$ cat config.mk
export PLATFORM = asap7
export DESIGN_NAME = locked_prio_intc
export DESIGN_NICKNAME = d
export VERILOG_FILES = /design/src/rtl/locked_intc_pkg.sv /design/src/rtl/prio_enc.sv /design/src/rtl/locked_prio_intc.sv
export SDC_FILE = /design/constraint.sdc
export NUM_CORES = 1
export LEC_CHECK = 0
export ABC_AREA = 1
export BUFFER_PORTS_ARGS = -buffer_cell BUFx2_ASAP7_75t_R
export CORE_MARGIN = 3
export CORE_UTILIZATION = 63
export CORNER = BC
export CTS_BUF_LIST = BUFx4_ASAP7_75t_R BUFx8_ASAP7_75t_R BUFx16f_ASAP7_75t_R
export CTS_CLUSTER_DIAMETER = 25
export CTS_CLUSTER_SIZE = 25
export DETAILED_ROUTE_END_ITERATION = 10
export PLACE_DENSITY = 0.83
export SLEW_MARGIN = 20
export SYNTH_ARGS = -nofsm -noshare
export SYNTH_HDL_FRONTEND = slang
export SYNTH_SLANG_ARGS = --single-unit
$ cat constraint.sdc
# times in ps, capacitances in fF
create_clock -name i_clk -period 390 [get_ports i_clk]
set_input_delay 39 -clock i_clk [delete_from_list [all_inputs] [get_ports i_clk]]
set_output_delay 39 -clock i_clk [all_outputs]
set_load 1 [all_outputs]
$ cat src/rtl/locked_intc_pkg.sv
// Shared types and constants for the key-locked priority interrupt controller.
// The key-load FSM states, the default golden key and an index-width helper.
package locked_intc_pkg;

  typedef enum logic [1:0] {
    K_IDLE,
    K_SHIFT,
    K_CHECK
  } key_state_e;

  localparam logic [31:0] DEFAULT_GOLDEN_KEY = 32'hA5C3_1E7F;

  // Width needed to index n items; never less than one bit.
  function automatic int unsigned idx_w(input int unsigned n);
    return (n > 1) ? $clog2(n) : 1;
  endfunction

endpackage

$ cat src/rtl/prio_enc.sv
// First-one finder: returns the lowest set bit index of i_vec and whether any bit is set.
module prio_enc
  import locked_intc_pkg::*;
#(
  parameter int unsigned WIDTH = 9,
  parameter int unsigned IDX_W = idx_w(WIDTH)
) (
  input  logic [WIDTH-1:0] i_vec,
  output logic [IDX_W-1:0] o_idx,
  output logic             o_found
);

  // Scan from the top so the lowest set bit is the last one written.
  always_comb begin
    o_idx   = '0;
    o_found = 1'b0;
    for (int i = WIDTH - 1; i >= 0; i--) begin
      if (i_vec[i]) begin
        o_idx   = IDX_W'(i);
        o_found = 1'b1;
      end
    end
  end

endmodule

$ cat src/rtl/locked_prio_intc.sv
// Key-locked fixed-priority interrupt controller: serial key loader, per-channel masking
// derived from the committed key, bus/channel arbitration and a valid/ready result stage.
module locked_prio_intc
  import locked_intc_pkg::*;
#(
  parameter int unsigned      NUM_BUS    = 3,
  parameter int unsigned      NUM_CH     = 9,
  parameter int unsigned      KEY_W      = 32,
  parameter logic [KEY_W-1:0] GOLDEN_KEY = KEY_W'(DEFAULT_GOLDEN_KEY),
  localparam int unsigned     CH_W       = idx_w(NUM_CH)
) (
  input  logic                      i_clk,
  input  logic                      i_rst,
  input  logic                      i_key_bit_in,
  input  logic                      i_key_shift,
  input  logic                      i_key_commit,
  input  logic                      i_req_valid,
  output logic                      o_req_ready,
  input  logic [NUM_BUS*NUM_CH-1:0] i_req_vec,
  input  logic [NUM_CH-1:0]         i_chan_en,
  output logic                      o_gnt_valid,
  input  logic                      i_gnt_ready,
  output logic [NUM_BUS-1:0]        o_gnt_bus,
  output logic [CH_W-1:0]           o_gnt_ch,
  output logic                      o_gnt_any,
  output logic                      o_unlocked,
  output logic                      o_key_err
);

  localparam int unsigned      BUS_W   = idx_w(NUM_BUS);
  localparam int unsigned      CNT_W   = idx_w(KEY_W + 1);
  localparam logic [CNT_W-1:0] KEY_CNT = CNT_W'(KEY_W);

  key_state_e         r_kstate, w_kstate_next;
  logic [KEY_W-1:0]   r_sr, r_key_act;
  logic [CNT_W-1:0]   r_cnt;
  logic               r_unlocked, r_key_err;
  logic               w_do_shift;

  logic               r_gnt_valid, r_gnt_any;
  logic [NUM_BUS-1:0] r_gnt_bus;
  logic [CH_W-1:0]    r_gnt_ch;
  logic               w_accept;

  always_comb begin
    w_kstate_next = r_kstate;
    w_do_shift    = 1'b0;
    unique case (r_kstate)
      K_IDLE: begin
        // A commit without any preceding shift is ignored.
        if (i_key_shift) begin
          w_do_shift    = 1'b1;
          w_kstate_next = K_SHIFT;
        end
      end
      K_SHIFT: begin
        w_do_shift = i_key_shift;
        if (i_key_commit) w_kstate_next = K_CHECK;
      end
      K_CHECK: w_kstate_next = K_IDLE;
      default: w_kstate_next = K_IDLE;
    endcase
  end

  // A wrong key disables exactly the channels whose key bit differs from the golden key.
  logic [NUM_CH-1:0]                  w_mask;
  logic [NUM_BUS-1:0][NUM_CH-1:0]     w_eff;
  logic [NUM_BUS-1:0][CH_W-1:0]       w_ch_idx;
  logic [NUM_BUS-1:0]                 w_bus_hit;
  logic [BUS_W-1:0]                   w_bus_idx;
  logic                               w_any;
  logic [NUM_BUS-1:0]                 w_gnt_bus;
  logic [CH_W-1:0]                    w_gnt_ch;

  always_comb begin
    w_mask = '0;
    for (int c = 0; c < NUM_CH; c++) begin
      w_mask[c] = ~(r_key_act[c % KEY_W] ^ GOLDEN_KEY[c % KEY_W]);
    end
  end

  for (genvar b = 0; b < NUM_BUS; b++) begin : g_bus
    assign w_eff[b] = i_req_vec[b*NUM_CH +: NUM_CH] & i_chan_en & w_mask;

    prio_enc #(
      .WIDTH (NUM_CH)
    ) u_ch_enc (
      .i_vec   (w_eff[b]),
      .o_idx   (w_ch_idx[b]),
      .o_found (w_bus_hit[b])
    );
  end

  prio_enc #(
    .WIDTH (NUM_BUS)
  ) u_bus_enc (
    .i_vec   (w_bus_hit),
    .o_idx   (w_bus_idx),
    .o_found (w_any)
  );

  always_comb begin
    w_gnt_bus = '0;
    w_gnt_ch  = '0;
    for (int b = 0; b < NUM_BUS; b++) begin
      if (w_any && (w_bus_idx == BUS_W'(b))) begin
        w_gnt_bus[b] = 1'b1;
        w_gnt_ch     = w_ch_idx[b];
      end
    end
  end

  assign o_req_ready = !r_gnt_valid || i_gnt_ready;
  assign w_accept    = i_req_valid && o_req_ready;

  always_ff @(posedge i_clk) begin
    if (i_rst) begin
      r_kstate    <= K_IDLE;
      r_sr        <= '0;
      r_cnt       <= '0;
      r_key_act   <= '0;
      r_unlocked  <= 1'b0;
      r_key_err   <= 1'b0;
      r_gnt_valid <= 1'b0;
      r_gnt_bus   <= '0;
      r_gnt_ch    <= '0;
      r_gnt_any   <= 1'b0;
    end else begin
      r_kstate <= w_kstate_next;
      if (w_do_shift) begin
        r_sr <= {r_sr[KEY_W-2:0], i_key_bit_in};
        if (r_cnt != KEY_CNT) r_cnt <= r_cnt + 1'b1;
      end
      if (r_kstate == K_CHECK) begin
        r_cnt <= '0;
        if (r_cnt == KEY_CNT) begin
          r_key_act <= r_sr;
          r_key_err <= 1'b0;
        end else begin
          r_key_err <= 1'b1;
        end
      end
      r_unlocked <= (r_key_act == GOLDEN_KEY);

      if (w_accept) begin
        r_gnt_valid <= 1'b1;
        r_gnt_bus   <= w_gnt_bus;
        r_gnt_ch    <= w_gnt_ch;
        r_gnt_any   <= w_any;
      end else if (i_gnt_ready) begin
        r_gnt_valid <= 1'b0;
      end
    end
  end

  assign o_gnt_valid = r_gnt_valid;
  assign o_gnt_bus   = r_gnt_bus;
  assign o_gnt_ch    = r_gnt_ch;
  assign o_gnt_any   = r_gnt_any;
  assign o_unlocked  = r_unlocked;
  assign o_key_err   = r_key_err;

endmodule

==> flow_metrics.tcl <==
set metrics [dict create \
    gp_congestion 0.573 \
    ctsHtreeMaxLevel 3 \
    clock_skew_ps 2.96 \
    grt_pass1_wl_um 1770 \
    numCtsBuffers 9 \
    cts.sinks 83 \
    timing.hold.worst_path_depth 2 \
    post-place-ws_ps 137 \
    cts_tree "done" \
    postCtsSetupRepairBufs 0 \
    worstHoldPathType "in2reg" \
    clock_path_buffers 2 \
    ys_warn_count 1 \
    ys_seq_elements 83 \
    min_period_ps 274 \
    die_w_um 15.9 \
    clkTransAtPathRegs_ps 19 \
    ant_nets 0 \
    setup_violations 0 \
    drt_pass1_iterations 4 \
    grt_start_max_net_pins 55 \
    via_per_inst 6.69 \
    grt_setup_unrepaired "no" \
    hpwl_um 849 \
    cts_resized 0 \
    start_util 0.664 \
    num_vias 3970 \
    clkLatencyLatePin_ps 47 \
    dieArea_um2 253 \
    dr.first_iter.drc_count 85 \
    dp.cells 578 \
    grt_usage 0.0529 \
    ir_worst_vdd_uv 3140 \
    ys_types 32 \
    cap_violations 0 \
    fin_cells 593 \
    slew_viol_final 0 \
    yosysTopAreaCellShare 0.393 \
    synthTopCellsByArea "DFFHQNx1 39%, AOI21x1 12%, AO21x1 8.4%" \
    max_freq_mhz 3650 \
    path_class "reg2reg" \
    io_pins 55 \
    slew_headroom 0.606 \
    area_delta_synth_final_pct 9.11 \
    setup_slack_ps 116 \
    end_kind "register" \
    setup_tns_ps 0 \
    post_drt_wl_per_cell_um 1.83 \
    row_count 35 \
    fin_nets 563 \
    port_buffers 54 \
    synth_cells 474 \
    synth_area_per_cell_um2 0.130 \
    leakagePower_nw 38.6 \
    required_ps 424 \
    clock_tree.root_cell "BUFx4" \
    drc 0 \
    synth_fp_nets 517 \
    grt_overflow 0 \
    grt_pass1_vias 3811 \
    fin_crit_sh 0.702 \
    whs_ps 9.00 \
    diodes 0 \
    crit_arrival_ps 308 \
    cellPowerDensity_mw_per_mm2 9130 \
    die_y_um 15.9 \
    drive_above_1_share 0.291 \
    ys_seq_area_frac 0.393 \
    worst_pin_slew_ps 126 \
    start_kind "register" \
    r2r_cells 7 \
    hold_buffers 0 \
    status "complete, no violations" \
    synth_top_cell_by_area "DFFHQNx1" \
    hold_viol 0 \
    netlist_area_um2 61.6 \
    routed_wl_um 1090 \
    worstPathMaxFanout 34 \
    coreArea_um2 92.9 \
]
per-layer routing:
metal | track usage | share of wire | routed length [um]
M2 | 0.114 | 0.40 | 430
M3 | 0.101 | 0.45 | 492
M4 | 0.0130 | 0.063 | 69
M5 | 0.0303 | 0.086 | 94
M6 | 0 | 0 | 0
M7 | 0 | 0 | 0
layout make-up:
class,instances,area (um2)
Multi-Input combinational cell,292,31.9
Fill cell,493,25.6
Sequential cell,83,24.2
Timing Repair Buffer,57,4.18
Inverter,77,3.67
Tap cell,70,2.04
Clock buffer,9,0.919
Clock inverter,5,0.379
cells by family (layout without fill, tap and decap cells):
family | Yosys count | in the layout | share of synthesized area
AO/OA/AOI/OAI | 174 | 174 | 0.294
XOR/XNOR | 2 | 2 | 0.00520
buffers and inverters | 99 | 148 | 0.0906
flip-flops | 83 | 83 | 0.393
AND/OR/NAND/NOR | 116 | 116 | 0.217
report_power, final:
group,internal (mW),total [mW],switching (mW)
combinational,0.0445,0.0944,0.0498
sequential,0.335,0.346,0.0110
clock,0.0620,0.173,0.111
cells in the mapped netlist (all sizes together):
cell type  number
OA211           2
AOI21          61
NAND3          23
AND5            3
NOR2           32
AO21           59
AND4            6
OR4             2
AND2            9
INV            77
OA21           40
BUF            22
OAI21           9
XNOR2           1
NOR3            3
AOI221          1
OAI22           2
AND3           13
XOR2            1
DFFHQN         83
NAND2          25
metrics by stage:
stage	utilization	power (mW)	cell area, um2
after floorplan	-	0.429	61.6
after global placement	0.709	0.451	65.9
after detailed placement	0.709	0.452	65.9
after CTS	0.723	0.616	67.2
after global routing	0.724	0.629	67.3
final	0.724	0.614	67.3
placed cells by master, fill, tap and decap left out, types with 8 or more instances in the layout:
cell and n:
AND2x2 8, AND3x1 13, AO21x1 59, AOI21x1 61, BUFx2 55, BUFx4 9, DFFHQNx1 83, INVx1 64
INVx2 9, NAND2x1 19, NAND3x1 21, NOR2x1 26, OA21x2 40, OAI21x1 9
state kept, by name, summed over array words and instances, names as in the netlist:
| signal | count |
|---|---|
| o_gnt_bus | 3 |
| o_gnt_valid | 1 |
| r_kstate | 2 |
| r_key_act | 32 |
| o_unlocked | 1 |
| r_sr | 32 |
| r_cnt | 6 |
| o_gnt_ch | 4 |
| o_gnt_any | 1 |
| o_key_err | 1 |
path summary, 6_finish.rpt:
check	end	slack (ps)	start
max	r_key_act[27]$_SDFFE_PP0P_	116	r_cnt[3]$_SDFFE_PP0P_
min	o_gnt_valid$_SDFFE_PP0P_	9	i_req_valid
max reg2reg	r_key_act[27]$_SDFFE_PP0P_	116	r_cnt[3]$_SDFFE_PP0P_
min reg2reg	r_sr[31]$_SDFFE_PP0P_	36	r_sr[31]$_SDFFE_PP0P_
worst max-delay path, cell delays in order (launching register included):
cell,delay (ps)
DFFHQNx1,47
INVx1,13
OR4x1,18
NOR2x2,13
NAND2x2,51
INVx3,49
AO21x1,33
AOI21x1,10
No activity file was read; power rests on OpenSTA's default activity.
